$ cat config.mk
export PLATFORM = asap7
export DESIGN_NAME = nasti_read_arbiter
export DESIGN_NICKNAME = d
export VERILOG_FILES = /design/src/rtl/nasti_read_arbiter.sv
export SDC_FILE = /design/constraint.sdc
export NUM_CORES = 1
export LEC_CHECK = 0
export BUFFER_PORTS_ARGS = -buffer_cell BUFx2_ASAP7_75t_R
export CAP_MARGIN = 20
export CORE_MARGIN = 0.75
export CORE_UTILIZATION = 28
export CORNER = BC
export DETAILED_ROUTE_END_ITERATION = 8
export GPL_TIMING_DRIVEN = 0
export PLACE_DENSITY = 0.77
export SLEW_MARGIN = 20
export SYNTH_ARGS = -nofsm -noshare
export SYNTH_HDL_FRONTEND = slang
export SYNTH_SLANG_ARGS = --single-unit
$ cat constraint.sdc
# times in ps, capacitances in fF
create_clock -name clk -period 130 [get_ports clk]
set_input_delay 26 -clock clk [delete_from_list [all_inputs] [get_ports clk]]
set_output_delay 26 -clock clk [all_outputs]
set_load 1 [all_outputs]
$ cat src/rtl/nasti_read_arbiter.sv
// N_PORT-to-1 round-robin arbiter for the NASTI AR/R read path, one burst in flight.
// Define NASTI_RD_ARB_PORT_ID_EN to tag m_ar_id with the port index and route R by id.
module nasti_read_arbiter #(
  parameter int N_PORT     = 2,
  parameter int ID_WIDTH   = 1,
  parameter int ADDR_WIDTH = 8,
  parameter int DATA_WIDTH = 8,
  parameter int USER_WIDTH = 1,
  localparam int IDX_W     = (N_PORT > 1) ? $clog2(N_PORT) : 1,
`ifdef NASTI_RD_ARB_PORT_ID_EN
  localparam int MID_W     = ID_WIDTH + IDX_W
`else
  localparam int MID_W     = ID_WIDTH
`endif
) (
  input  logic                         clk,
  input  logic                         rst,
  input  logic [N_PORT*ID_WIDTH-1:0]   s_ar_id,
  input  logic [N_PORT*ADDR_WIDTH-1:0] s_ar_addr,
  input  logic [N_PORT*8-1:0]          s_ar_len,
  input  logic [N_PORT*3-1:0]          s_ar_size,
  input  logic [N_PORT*2-1:0]          s_ar_burst,
  input  logic [N_PORT*USER_WIDTH-1:0] s_ar_user,
  input  logic [N_PORT-1:0]            s_ar_valid,
  output logic [N_PORT-1:0]            s_ar_ready,
  output logic [N_PORT*ID_WIDTH-1:0]   s_r_id,
  output logic [N_PORT*DATA_WIDTH-1:0] s_r_data,
  output logic [N_PORT*2-1:0]          s_r_resp,
  output logic [N_PORT-1:0]            s_r_last,
  output logic [N_PORT*USER_WIDTH-1:0] s_r_user,
  output logic [N_PORT-1:0]            s_r_valid,
  input  logic [N_PORT-1:0]            s_r_ready,
  output logic [MID_W-1:0]             m_ar_id,
  output logic [ADDR_WIDTH-1:0]        m_ar_addr,
  output logic [7:0]                   m_ar_len,
  output logic [2:0]                   m_ar_size,
  output logic [1:0]                   m_ar_burst,
  output logic [USER_WIDTH-1:0]        m_ar_user,
  output logic                         m_ar_valid,
  input  logic                         m_ar_ready,
  input  logic [MID_W-1:0]             m_r_id,
  input  logic [DATA_WIDTH-1:0]        m_r_data,
  input  logic [1:0]                   m_r_resp,
  input  logic                         m_r_last,
  input  logic [USER_WIDTH-1:0]        m_r_user,
  input  logic                         m_r_valid,
  output logic                         m_r_ready
);

  typedef enum logic [1:0] {IDLE, ADDR, DATA} state_t;

  state_t           state_reg, state_next;
  logic [IDX_W-1:0] grant_reg, grant_next;
  logic [IDX_W-1:0] last_grant_reg, last_grant_next;
  logic [IDX_W-1:0] rr_cand [N_PORT];
  logic [IDX_W-1:0] rr_pick;
  logic [IDX_W-1:0] route_idx;
  logic             any_req;

  logic [ID_WIDTH-1:0]   ar_id   [N_PORT];
  logic [ADDR_WIDTH-1:0] ar_addr [N_PORT];
  logic [7:0]            ar_len  [N_PORT];
  logic [2:0]            ar_size [N_PORT];
  logic [1:0]            ar_burst[N_PORT];
  logic [USER_WIDTH-1:0] ar_user [N_PORT];
  logic [N_PORT-1:0]     r_hit, ready_hit;

  for (genvar gi = 0; gi < N_PORT; gi++) begin : g_port
    assign ar_id[gi]    = s_ar_id[gi*ID_WIDTH +: ID_WIDTH];
    assign ar_addr[gi]  = s_ar_addr[gi*ADDR_WIDTH +: ADDR_WIDTH];
    assign ar_len[gi]   = s_ar_len[gi*8 +: 8];
    assign ar_size[gi]  = s_ar_size[gi*3 +: 3];
    assign ar_burst[gi] = s_ar_burst[gi*2 +: 2];
    assign ar_user[gi]  = s_ar_user[gi*USER_WIDTH +: USER_WIDTH];

    // rr_cand[gi] is the port examined at priority position gi after last_grant
    assign rr_cand[gi] = IDX_W'((32'(last_grant_reg) + gi + 1) % N_PORT);

    assign s_ar_ready[gi] = (state_reg == ADDR) && (grant_reg == IDX_W'(gi)) && m_ar_ready;
    assign r_hit[gi]      = (state_reg == DATA) && (route_idx == IDX_W'(gi));
    assign s_r_valid[gi]  = r_hit[gi] && m_r_valid;
    assign ready_hit[gi]  = r_hit[gi] && s_r_ready[gi];

    assign s_r_id[gi*ID_WIDTH +: ID_WIDTH]       = m_r_id[ID_WIDTH-1:0];
    assign s_r_data[gi*DATA_WIDTH +: DATA_WIDTH] = m_r_data;
    assign s_r_resp[gi*2 +: 2]                   = m_r_resp;
    assign s_r_last[gi]                          = m_r_last;
    assign s_r_user[gi*USER_WIDTH +: USER_WIDTH] = m_r_user;
  end

`ifdef NASTI_RD_ARB_PORT_ID_EN
  assign m_ar_id   = {grant_reg, ar_id[grant_reg]};
  assign route_idx = m_r_id[MID_W-1 -: IDX_W];
`else
  assign m_ar_id   = ar_id[grant_reg];
  assign route_idx = grant_reg;
`endif

  assign m_ar_addr  = ar_addr[grant_reg];
  assign m_ar_len   = ar_len[grant_reg];
  assign m_ar_size  = ar_size[grant_reg];
  assign m_ar_burst = ar_burst[grant_reg];
  assign m_ar_user  = ar_user[grant_reg];
  assign m_ar_valid = (state_reg == ADDR);
  assign m_r_ready  = |ready_hit;
  assign any_req    = |s_ar_valid;

  // Scan from the lowest priority position down so the highest-priority requester wins.
  always_comb begin
    rr_pick = '0;
    for (int k = N_PORT - 1; k >= 0; k--) begin
      if (s_ar_valid[rr_cand[k]]) rr_pick = rr_cand[k];
    end
  end

  always_comb begin
    state_next      = state_reg;
    grant_next      = grant_reg;
    last_grant_next = last_grant_reg;
    case (state_reg)
      IDLE: if (any_req) begin
        grant_next = rr_pick;
        state_next = ADDR;
      end
      ADDR: if (m_ar_ready) state_next = DATA;
      DATA: if (m_r_valid && m_r_ready && m_r_last) begin
        last_grant_next = grant_reg;
        state_next      = IDLE;
      end
      default: state_next = IDLE;
    endcase
  end

  always_ff @(posedge clk or posedge rst) begin
    if (rst) begin
      state_reg      <= IDLE;
      grant_reg      <= '0;
      last_grant_reg <= IDX_W'(N_PORT - 1);
    end else begin
      state_reg      <= state_next;
      grant_reg      <= grant_next;
      last_grant_reg <= last_grant_next;
    end
  end

  a_ar_held: assert property (@(posedge clk) disable iff (rst)
    (state_reg == ADDR) |-> s_ar_valid[grant_reg]);
  a_r_in_data: assert property (@(posedge clk) disable iff (rst)
    m_r_valid |-> (state_reg == DATA));
`ifdef NASTI_RD_ARB_PORT_ID_EN
  a_r_id_port: assert property (@(posedge clk) disable iff (rst)
    ((state_reg == DATA) && m_r_valid) |-> (m_r_id[MID_W-1 -: IDX_W] == grant_reg));
`endif

endmodule

### Yosys cells after proc, flatten, opt, wreduce, memory -nomap -nowiden

Cells that the tools add are included.

* logic and storage cells: 61
* output and inout bits: 55
* input bits: 67
* bits in registers: 4

* $add $sub $neg: 2
* equal/unequal tests: 5
* magnitude comparators: 3
* reductions and logical operators: 18
* mux-type cells: 28
* bitwise logic cells: 2

Operator list (count)
* 2-to-1 mux 8 bit: 6
* logical AND 1 bit: 12
* 2-to-1 mux 1 bit: 12
* 2-to-1 mux 2 bit: 6
* 2-to-1 mux 3 bit: 3
* one-hot mux 2 bit (3 select lines): 1
* < comparator 1 x 2 -> 1 bit (second input constant): 2
* != test 2 x 1 -> 1 bit (second input constant): 2
* AND reduction 2 bit: 2
* OR reduction 2 bit: 2
* AND reduction 3 bit: 1
* adder 1 bit (second input constant): 2
* equality test 2 x 1 -> 1 bit (second input constant): 1
* equality test 2 bit (second input constant): 1
* >= comparator 2 bit (second input constant): 1
* zero test 2 bit: 1
* != test 2 bit (second input constant): 1
* inverter 1 -> 2 bit: 1
* inverter 1 bit: 1

### Depth between registers and ports, before layout

Gate-level depths: netlist of the first run.

* depth in word-level cells: 8
* gate-level depth with buffers: 5
* depth with buffers taken out: 4

### Worst setup path after synthesis of the first run

OpenSTA, ideal clock, no wires.

* path type: register to output
* from: register grant_reg
* to: output port m_ar_addr[4]
* arrival time: 110.9 ps
* required time: 104.0 ps
* cell stages (with the launch flop): 5
* buffers on the path: 2
* slack: -6.9 ps
* cell sequence: DFFASRHQNx1 -> BUFx6f -> BUFx3 -> AND2x2 -> AO21x1

* longest elaborated chain between the ends: 4

RTL lines
* start, declared: RTL line 53 `logic [IDX_W-1:0] grant_reg, grant_next;`
* start signal, assigned: RTL line 141 `grant_reg <= grant_next;`
* inverter 1 -> 2 bit (not written as such): RTL line 99 `assign m_ar_addr = ar_addr[grant_reg];`
* 2-to-1 mux 8 bit (not written as such) (3 in series): RTL line 99
* end, declared: RTL line 34 `output logic [ADDR_WIDTH-1:0] m_ar_addr,`

No other way between the ends. The select of a mux whose other input is x is not followed.

### Worst setup path in the final report of the first run

* from: register grant_reg
* to: output port m_r_ready

* longest elaborated chain between the ends: 4

RTL lines
* inverter 1 bit: RTL line 80 `assign r_hit[gi] = (state_reg == DATA) && (route_idx == IDX_W'(gi));`
* logical AND 1 bit: RTL line 80
* logical AND 1 bit: RTL line 82 `assign ready_hit[gi] = r_hit[gi] && s_r_ready[gi];`
* OR reduction 2 bit (*): RTL line 105 `assign m_r_ready = |ready_hit;`
* end, declared: RTL line 47 `output logic m_r_ready`

Mark *: on every way between the ends. The rest lies on a longest branch, timed or not.

==> results of run 1 <==
==> metrics by stage <==
| stage | cell area [um^2] | util, % |
|---|---|---|
| final | 23.8 | 66.3 |
| after floorplan | 10.5 | - |
| after global placement | 19.7 | 54.8 |
| after detailed placement | 19.7 | 54.8 |
| after CTS | 22.7 | 63.2 |
| after global routing | 23.8 | 66.3 |
==> repair_timing <==
| item | 4_1_cts | 5_1_grt |
|---|---|---|
| setup buffers | 10 | 3 |
| pin swaps | 13 | 14 |
| setup endpoints to repair | 30 | 32 |
| gates resized for setup | 55 | 21 |
| gates cloned | 2 | 0 |
==> how the worst max path moves through the flow <==
stage                           from            end  cells past startpoint
2_1_floorplan  grant_reg$_DFFE_PP0P_  m_ar_burst[0]                      4
3_3_place_gp   grant_reg$_DFFE_PP0P_   m_ar_addr[4]                      4
3_5_place_dp   grant_reg$_DFFE_PP0P_   m_ar_size[2]                      4
4_1_cts        grant_reg$_DFFE_PP0P_      m_r_ready                      5
5_1_grt        grant_reg$_DFFE_PP0P_        m_ar_id                      5
6_report       grant_reg$_DFFE_PP0P_      m_r_ready                      5
==> layout by cell type (no fill, tap or decap), drive strengths merged <==
master	synthesis	layout
AOI21	1	1
AND2	29	29
NAND2	1	1
TIEHI	1	4
DFFASRHQN	4	4
AND4	1	1
OA211	2	2
OR3	1	1
AO21	26	26
NOR2	1	1
AND3	5	5
INV	6	6
BUF	31	157
==> power by group <==
part	internal [mW]	switching, mW
sequential	0.0806	0.0190
clock	0.0303	0.0176
combinational	0.691	0.360
total	0.802	0.397
==> kinds of logic (layout without fill, tap and decap cells) <==
logic type	count (synthesis)	after routing	share of synthesized area, %
simple gates	38	38	33.6
buf+inv	37	163	25.5
compound gates	29	29	25.8
flops	4	4	14.7
other cells	1	4	0.425
==> final cells by class <==
cell class,instances,area [um^2]
plain buffers,31,2.80
clock buffers,3,0.219
fillers,222,12.1
inverters,6,0.306
multi-input cells,67,7.51
flip-flops and latches,4,1.52
well taps,44,1.28
tie cells,4,0.175
repair buffers,123,10.0
==> worst register-to-register path, stage delays in order (launching register included) <==
cell	delay [ps]
DFFASRHQNx1	45
BUFx6f	21
AND2x4	15
AO21x2	18
BUFx3	14
NAND2x2	8
AO21x2	15
==> layer usage <==
layer / share of wire, % / track usage [%] / vias up
M1: - / - / 582
M2: 29 / 14.3 / 624
M3: 41 / 15.2 / 142
M4: 19 / 5.94 / 60
M5: 11 / 4.36 / 0
M6: 0 / 0 / 0
M7: 0 / 0 / -
==> impl_metrics.env, run 1 <==
export IMPL_status="finished with violations"
export IMPL_violations="negative setup slack"
export IMPL_clock_path_buffers=2
export IMPL_yosysWarnings=1
export IMPL_die_x_um=7.56
export IMPL_tightestPinTransition_ps=25.5
export IMPL_overflow=0
export IMPL_max_stage_delay_ps=45
export IMPL_synthDistinctLibCells=17
export IMPL_cts_htree_levels=1
export IMPL_ant_nets=0
export IMPL_cp_max_fo=6
export IMPL_p_leak_nw=16.8
export IMPL_m4_length_um=69
export IMPL_cap_viol_max_count=0
export IMPL_pin_count=122
export IMPL_grt_max_degree=11
export IMPL_dp_slack_ps=-24.4
export IMPL_fin_ws_ps=-47.1
export IMPL_period_minus_slack_ps=177
export IMPL_wire_per_inst_um=1.29
export IMPL_r2r_setup_slack_ps=-20
export IMPL_post_layout_nonfiller_instances=282
export IMPL_worst_r2r_cell_count=6
export IMPL_syn_inst=109
export IMPL_clk_transition_reported_paths_ps=7
export IMPL_largest_reg_flops=2
export IMPL_ir_worst_vdd_mv=12.2
export IMPL_clock_latency_ps=25
export IMPL_fin_skew_ps=0.747
export IMPL_diodes=0
export IMPL_m2Wirelength_um=104
export IMPL_placed_cells=265
export IMPL_hold_ws_ps=3.94
export IMPL_grt_total_usage_pct=8.06
export IMPL_hold_buffers=0
export IMPL_fmax_mhz=5650
export IMPL_synth_seq_area_share_pct=14.7
export IMPL_die_area_um2=57.2
export IMPL_cp_num_buf_inv=2
export IMPL_dr_pass1_iters=2
export IMPL_start_kind="flip-flop"
export IMPL_critPathArrivalTime_ps=151
export IMPL_die_height_um=7.56
export IMPL_power_mw=1.20
export IMPL_post_route_period_util_pct=136
export IMPL_crit_path_end_kind="output port"
export IMPL_yosysTopAreaCellShare_pct=23.8
export IMPL_tritoncts="built"
export IMPL_r2r_end="state_reg[1]$_DFFE_PP0P_"
export IMPL_ys_ff_latch=4
export IMPL_cts_buffers=3
export IMPL_path_class="flip-flop to output port"
export IMPL_async_flop_share_pct=100
export IMPL_avgSynthCellArea_um2=0.0944
export IMPL_num_rows=22
export IMPL_worst_hold_path_type="input pin to asynchronous set/reset pin"
export IMPL_crit_slowest_cell="DFFASRHQNx1"
export IMPL_route_detailed_drc=0
export IMPL_path_cells="BUFx6f, AND2x4, AO21x2, AND2x2, BUFx3"
export IMPL_report_final_slew_viol_count=0
export IMPL_synth_area_top_cells="AND2x2, AO21x1, BUFx2, DFFASRHQNx1, AND3x1"
export IMPL_post_drt_via_cell_ratio=4.99
export IMPL_cp_required_ps=104
export IMPL_vias=1408
export IMPL_m3_length_um=150
export IMPL_critPathTopFamily="flip-flops"
export IMPL_power_density_nw_per_um2=50400
export IMPL_place_hpwl_um=297
export IMPL_drive_above_1_share_pct=81.5
export IMPL_port_buffers=109
export IMPL_rsz0062_at_grt="yes"
export IMPL_core_area_um2=35.9
export IMPL_cts_root_buf="BUFx2"
export IMPL_slew_headroom_pct=92.0
export IMPL_drtIter0Drc=12
export IMPL_synth_top_flop_cell="DFFASRHQNx1"
export IMPL_hold_viol_final=0
export IMPL_setup_violations=31
export IMPL_drt_total_wl_um=364
export IMPL_reg2reg_from="grant_reg$_DFFE_PP0P_"
export IMPL_cts_sinks=4
export IMPL_syn_area_um2=10.3
export IMPL_areaGrowthSynthToFinish_pct=131
export IMPL_grt_first_pass_wirelength_um=605
export IMPL_routabilityCongestion=0.538
export IMPL_tns_ps=-1274
export IMPL_start_util_pct=28.7
export IMPL_fin_nets=307
export IMPL_ys_top_cells_by_count="AND2x2, BUFx2, AO21x1"
export IMPL_synth_top_cell_by_area="AND2x2"
export IMPL_grt_pass1_vias=1540
(Power assumes the default switching activity.)
==> run 2: changes to the inputs <==
--- a/config.mk
+++ b/config.mk
@@ -5,10 +5,11 @@
 export SDC_FILE = /design/constraint.sdc
 export NUM_CORES = 1
 export LEC_CHECK = 0
+export ABC_AREA = 1
 export BUFFER_PORTS_ARGS = -buffer_cell BUFx2_ASAP7_75t_R
-export CAP_MARGIN = 20
+export CAP_MARGIN = 15
 export CORE_MARGIN = 0.75
-export CORE_UTILIZATION = 28
+export CORE_UTILIZATION = 30
 export CORNER = BC
 export DETAILED_ROUTE_END_ITERATION = 8
 export GPL_TIMING_DRIVEN = 0
@@ -17,3 +18,4 @@
 export SYNTH_ARGS = -nofsm -noshare
 export SYNTH_HDL_FRONTEND = slang
 export SYNTH_SLANG_ARGS = --single-unit
+export TNS_END_PERCENT = 1
==> run 2 against run 1 <==
  * The flow still finishes with violations (negative setup slack)
  * Cell count up 1.4%
  * Sequential cell count unchanged
  * Critical path depth up 1
  * Clock power rose by 2%
  * Via count about the same
  * Count of clock-buffer cells in the layout did not move
  * Core utilization shrank 3.4 points
  * First-iteration DRC count shrank 58%
  * Synthesized cell count rose by 9.2%
  * Critical path type unchanged
  * Critical endpoint is now m_ar_len[6]
==> impl_metrics.env, run 2 <==
export IMPL_setup_violations=31
export IMPL_ys_ff_latch=4
export IMPL_synthDistinctLibCells=22
export IMPL_dr_pass1_iters=2
export IMPL_largest_reg_flops=2
export IMPL_period_minus_slack_ps=177
export IMPL_worst_r2r_cell_count=8
export IMPL_cp_required_ps=104
export IMPL_hold_buffers=0
export IMPL_grt_first_pass_wirelength_um=576
export IMPL_syn_area_um2=11.7
export IMPL_areaGrowthSynthToFinish_pct=98.3
export IMPL_pin_count=122
export IMPL_post_layout_nonfiller_instances=286
export IMPL_report_final_slew_viol_count=0
export IMPL_status="finished with violations"
export IMPL_port_buffers=109
export IMPL_slew_headroom_pct=86.6
export IMPL_grt_total_usage_pct=7.45
export IMPL_cp_max_fo=8
export IMPL_worst_hold_path_type="input pin to asynchronous set/reset pin"
export IMPL_switching_share_pct=36.8
export IMPL_path_class="flip-flop to output port"
export IMPL_grt_pass1_vias=1453
export IMPL_synth_top_cell_by_area="AND2x2"
export IMPL_ir_worst_vdd_mv=11.0
export IMPL_vias=1409
export IMPL_core_area_um2=36.9
export IMPL_synth_most_common_cell="BUFx2"
export IMPL_pwr_share_seq_pct=8.8
export IMPL_final_cell_mix="BUFx2, BUFx3, AND2x2, AO21x1, INVx1"
export IMPL_rsz0062_at_grt="yes"
export IMPL_wire_per_inst_um=1.24
export IMPL_synth_top_flop_cell="DFFASRHQNx1"
export IMPL_cap_viol_max_count=0
export IMPL_tritoncts="built"
export IMPL_cts_sinks=4
export IMPL_fin_nets=311
export IMPL_yosysWarnings=1
export IMPL_start_util_pct=31.7
export IMPL_post_drt_via_cell_ratio=4.93
export IMPL_fin_skew_ps=0.747
export IMPL_syn_inst=119
export IMPL_power_density_nw_per_um2=49600
export IMPL_clock_path_buffers=2
export IMPL_ant_nets=0
export IMPL_synth_seq_area_share_pct=13.0
export IMPL_crit_top_cell="BUFx12f"
export IMPL_overflow=0
export IMPL_r2r_end="last_grant_reg$_DFFE_PP1P_"
export IMPL_violations="negative setup slack"
export IMPL_r2r_setup_slack_ps=-27
export IMPL_power_switching_uw=423
export IMPL_synth_area_top_cells="AND2x2, AO21x1, BUFx2, DFFASRHQNx1, NAND2x1"
export IMPL_fin_ws_ps=-47.3
export IMPL_start_kind="flip-flop"
export IMPL_drive_above_1_share_pct=76.0
export IMPL_grt_max_degree=11
export IMPL_internal_power_uw=726
export IMPL_ys_top_cells_by_count="BUFx2, AND2x2, AO21x1"
export IMPL_hold_ws_ps=3.36
export IMPL_num_rows=22
export IMPL_diodes=0
export IMPL_p_clk_share_pct=4.2
export IMPL_clock_latency_ps=25
export IMPL_tightestPinTransition_ps=42.9
export IMPL_hold_viol_final=0
export IMPL_die_x_um=7.74
export IMPL_placed_cells=275
export IMPL_p_leak_nw=14.4
export IMPL_startpoint="grant_reg$_DFFE_PP0P_"
export IMPL_die_area_um2=60.0
export IMPL_yosysTopAreaCellShare_pct=18.7
export IMPL_cts_htree_levels=1
export IMPL_route_detailed_drc=0
export IMPL_path_cells="BUFx6f, INVx5, BUFx12f, BUFx12f, AO21x1, BUFx3"
export IMPL_power_mw=1.15
export IMPL_post_route_period_util_pct=136
export IMPL_drtIter0Drc=5
export IMPL_place_hpwl_um=317
export IMPL_cts_buffers=3
export IMPL_clk_transition_reported_paths_ps=7
export IMPL_critPathArrivalTime_ps=151
export IMPL_drt_total_wl_um=356
export IMPL_crit_slowest_cell="DFFASRHQNx1"
export IMPL_final_common_cell="BUFx2"
export IMPL_cts_root_buf="BUFx2"
export IMPL_p_comb_share_pct=87.0
export IMPL_reg2reg_from="grant_reg$_DFFE_PP0P_"
export IMPL_async_flop_share_pct=100
export IMPL_crit_path_end_kind="output port"
export IMPL_avgSynthCellArea_um2=0.0983
export IMPL_max_stage_delay_ps=41
export IMPL_die_height_um=7.74
export IMPL_routabilityCongestion=0.532
export IMPL_fmax_mhz=5640
[run 2: cell types whose count changed in the layout (fill, tap and decap cells not counted), sizes merged, moves of 2 or more]
cell	delta
NOR2	+3
AND2	-4
NAND2	+6
OAI21	+3
NOR3	+2
BUF	-5
OA211	-2
INV	+4
AND3	-2
NAND3	+2
[run 2: how the worst max path moves through the flow]
stage / to / slack [ps] / cells after the start
2_1_floorplan: last_grant_reg$_DFFE_PP1P_ / -6 / 6
3_3_place_gp: m_ar_len[6] / -25 / 6
3_5_place_dp: m_ar_len[6] / -25 / 6
4_1_cts: m_ar_len[6] / -45 / 6
5_1_grt: m_ar_len[6] / -51 / 6
6_report: m_ar_len[6] / -47 / 6
[run 2: power by group through the flow]
stage               clock network, mW  logic (mW)  registers [mW]
detailed placement                  0       0.796           0.105
CTS                            0.0496       0.999           0.101
global route                   0.0522        1.05           0.102
finish                         0.0488       0.999           0.101
global placement                    0       0.792           0.105
floorplan                           0       0.556           0.104
[run 2: area by class of cell]
class | count | area, um^2
Buffer | 32 | 3.09
Inverter | 10 | 0.525
Clock buffer | 3 | 0.219
Tie cell | 4 | 0.175
Multi-Input combinational cell | 72 | 7.01
Timing Repair Buffer | 117 | 9.36
Sequential cell | 4 | 1.52
Fill cell | 215 | 13.7
Tap cell | 44 | 1.28
[run 2: stage by stage]
step                      utilization (%)  setup slack (ps)  TNS, ps  instance area, um^2
final                                62.8             -47.3    -1278                 23.2
after global routing                 62.8             -51.3    -1437                 23.2
after CTS                            62.7             -45.2    -1266                 23.1
after detailed placement             57.5             -24.9     -557                 21.2
after global placement               57.5             -24.9     -556                 21.2
after floorplan                         -             -6.35     -114                 12.0
[run 2: critical path, delay by kind of cell, from the launching register on]
| kind | cells | cell delay (ps) |
|---|---|---|
| buffers and inverters | 5 | 66 |
| DFF | 1 | 41 |
| AOI/OAI and AO/OA | 1 | 14 |
[run 2: kinds of logic (layout without fill, tap and decap cells)]
group           count (synthesis)  in the layout  synth area share (%)
flops                           4              4                  13.0
buf+inv                        42            162                  27.2
compound gates                 29             29                  22.7
simple gates                   43             43                  36.8
other cells                     1              4                 0.374
[run 2: what timing repair did]
action / 4_1_cts / 5_1_grt
setup buffers: 6 / 0
gates resized for setup: 32 / 4
pin swaps: 19 / 7
gates cloned: 2 / 0
setup endpoints to repair: 31 / 31
[run 2: metal layers]
layer | routed length, um | up-vias | track usage (%)
M1 | - | 591 | -
M5 | 33 | 0 | 3.61
M2 | 99 | 607 | 12.2
M7 | 0 | - | 0
M3 | 129 | 167 | 13.6
M6 | 0 | 0 | 0
M4 | 93 | 44 | 7.54
==> run 3: changes to the inputs <==
--- a/config.mk
+++ b/config.mk
@@ -14,6 +14,7 @@
 export DETAILED_ROUTE_END_ITERATION = 8
 export GPL_TIMING_DRIVEN = 0
 export PLACE_DENSITY = 0.77
+export REMOVE_ABC_BUFFERS = 1
 export SLEW_MARGIN = 20
 export SYNTH_ARGS = -nofsm -noshare
 export SYNTH_HDL_FRONTEND = slang
==> run 3 against run 2 <==
  * Largest cell class unchanged
  * Worst hold slack better by 0.56 ps
  * The run still ends with negative setup slack unresolved
  * Non-clock buffer count down 54
  * Clock skew up 0.32 ps
  * Combinational power down 14%
  * Sequential cell count unchanged
  * Clock power down 0.8%
  * Critical endpoint is now m_ar_addr[3]
  * Sequential power about the same
==> impl_metrics.env, run 3 (synthesized netlist as in run 2, its figures left out) <==
export IMPL_final_cell_mix="BUFx2, BUFx3, AO21x1, AND2x2, INVx1"
export IMPL_die_area_um2=60.0
export IMPL_fin_ws_ps=-42.5
export IMPL_core_area_um2=36.9
export IMPL_tritoncts="built"
export IMPL_fin_nets=257
export IMPL_cap_viol_max_count=0
export IMPL_areaGrowthSynthToFinish_pct=60.6
export IMPL_switching_share_pct=39.3
export IMPL_rsz0062_at_grt="yes"
export IMPL_start_util_pct=31.7
export IMPL_worst_hold_path_type="input pin to asynchronous set/reset pin"
export IMPL_final_common_cell="BUFx2"
export IMPL_grt_max_degree=30
export IMPL_cp_required_ps=104
export IMPL_cts_buffers=3
export IMPL_grt_pass1_vias=1316
export IMPL_routabilityCongestion=0.531
export IMPL_slew_headroom_pct=86.3
export IMPL_clk_transition_reported_paths_ps=7
export IMPL_tightestPinTransition_ps=43.8
export IMPL_crit_path_end_kind="output port"
export IMPL_place_hpwl_um=285
export IMPL_p_clk_share_pct=4.8
export IMPL_route_detailed_drc=0
export IMPL_grt_total_usage_pct=7.23
export IMPL_hold_ws_ps=3.92
export IMPL_critPathArrivalTime_ps=146
export IMPL_port_buffers=85
export IMPL_setup_violations=31
export IMPL_power_switching_uw=395
export IMPL_cts_htree_levels=1
export IMPL_fin_skew_ps=1.07
export IMPL_internal_power_uw=611
export IMPL_cp_max_fo=7
export IMPL_wire_per_inst_um=1.51
export IMPL_diodes=0
export IMPL_m2Wirelength_um=101
export IMPL_drt_total_wl_um=350
export IMPL_num_rows=22
export IMPL_dr_pass1_iters=2
export IMPL_hold_viol_final=0
export IMPL_pin_count=122
export IMPL_die_x_um=7.74
export IMPL_dp_slack_ps=-101
export IMPL_p_leak_nw=11.7
export IMPL_post_route_period_util_pct=133
export IMPL_status="finished with violations"
export IMPL_power_density_nw_per_um2=53600
export IMPL_cts_root_buf="BUFx2"
export IMPL_placed_cells=219
export IMPL_ir_worst_vdd_mv=9.06
export IMPL_report_final_slew_viol_count=0
export IMPL_p_comb_share_pct=85.5
export IMPL_start_kind="flip-flop"
export IMPL_cts_sinks=4
export IMPL_pwr_share_seq_pct=9.7
export IMPL_hold_buffers=0
export IMPL_grt_first_pass_wirelength_um=543
export IMPL_post_drt_via_cell_ratio=5.17
export IMPL_fmax_mhz=5800
export IMPL_post_layout_nonfiller_instances=232
export IMPL_violations="negative setup slack"
export IMPL_overflow=0
export IMPL_vias=1200
export IMPL_clock_path_buffers=2
export IMPL_drtIter0Drc=22
export IMPL_m4_length_um=70
export IMPL_m3_length_um=120
export IMPL_r2r_setup_slack_ps=-24
export IMPL_period_minus_slack_ps=172
export IMPL_drive_above_1_share_pct=69.1
export IMPL_ant_nets=0
export IMPL_clock_latency_ps=25
export IMPL_largest_reg_flops=2
export IMPL_die_height_um=7.74
export IMPL_path_class="flip-flop to output port"
## run 3: cell count changes in the layout (fill, tap and decap cells not counted), moves of 2 or more
cell     delta
BUFx2      -52
BUFx3       +4
BUFx12f     -3
AND2x2      -2
AND2x4      +2
BUFx4f      -2
## run 3: area by class of cell
class | count | area (um^2)
fill | 202 | 18.1
timing repair buffer | 95 | 7.84
multi-input combinational | 72 | 7.20
sequential | 4 | 1.52
tap | 44 | 1.28
inverter | 10 | 0.539
clock buffer | 3 | 0.219
tie | 4 | 0.175
## run 3: power by group through the flow
| stage | registers (mW) | logic, mW | clock network [mW] |
|---|---|---|---|
| 2_1_floorplan | 0.145 | 0.398 | 0 |
| 3_3_place_gp | 0.156 | 0.612 | 0 |
| 3_5_place_dp | 0.155 | 0.615 | 0 |
| 4_1_cts | 0.0972 | 0.861 | 0.0487 |
| 5_1_grt | 0.0991 | 0.903 | 0.0509 |
| 6_report | 0.0976 | 0.860 | 0.0484 |
## run 3: through the flow
step | TNS, ps | total power, mW | cell area, um^2 | util [%]
after detailed placement | -2632 | 0.770 | 16.7 | 45.1
final | -1191 | 1.01 | 18.8 | 50.9
after CTS | -1181 | 1.01 | 18.6 | 50.6
after floorplan | -1537 | 0.543 | 9.17 | -
after global routing | -1353 | 1.05 | 18.8 | 50.9
after global placement | -2664 | 0.768 | 16.7 | 45.1
## run 3: critical path, stage by stage, from the launching register on
cell and delay (ps):
DFFASRHQNx1 41, BUFx6f 20, BUFx6f 16, AND2x2 15
AO21x1 15, BUFx3 13
## run 3: worst paths after layout
kind / startpoint / endpoint / cells past startpoint
max: grant_reg$_DFFE_PP0P_ / m_ar_addr[3] / 5
min: rst / state_reg[1]$_DFFE_PP0P_ / 2
max reg2reg: state_reg[1]$_DFFE_PP0P_ / last_grant_reg$_DFFE_PP1P_ / 7
min reg2reg: last_grant_reg$_DFFE_PP1P_ / last_grant_reg$_DFFE_PP1P_ / 3
max in group asynchronous: rst / last_grant_reg$_DFFE_PP1P_ / 2
min in group clk: m_ar_ready / state_reg[0]$_DFFE_PP0P_ / 3
## run 3: routing by layer
layer / track usage, % / part of all wire (%) / vias up
M1: - / - / 483
M2: 11.4 / 29 / 511
M3: 12.2 / 34 / 106
M4: 5.84 / 20 / 68
M5: 3.98 / 11 / 28
M6: 4.63 / 4.9 / 4
M7: 0 / 0 / -
## run 3: what timing repair did
item / CTS / global route
setup endpoints to repair: 32 / 31
gates cloned: 1 / 0
setup buffers: 9 / 0
resized for setup: 33 / 3
pin swaps: 4 / 3
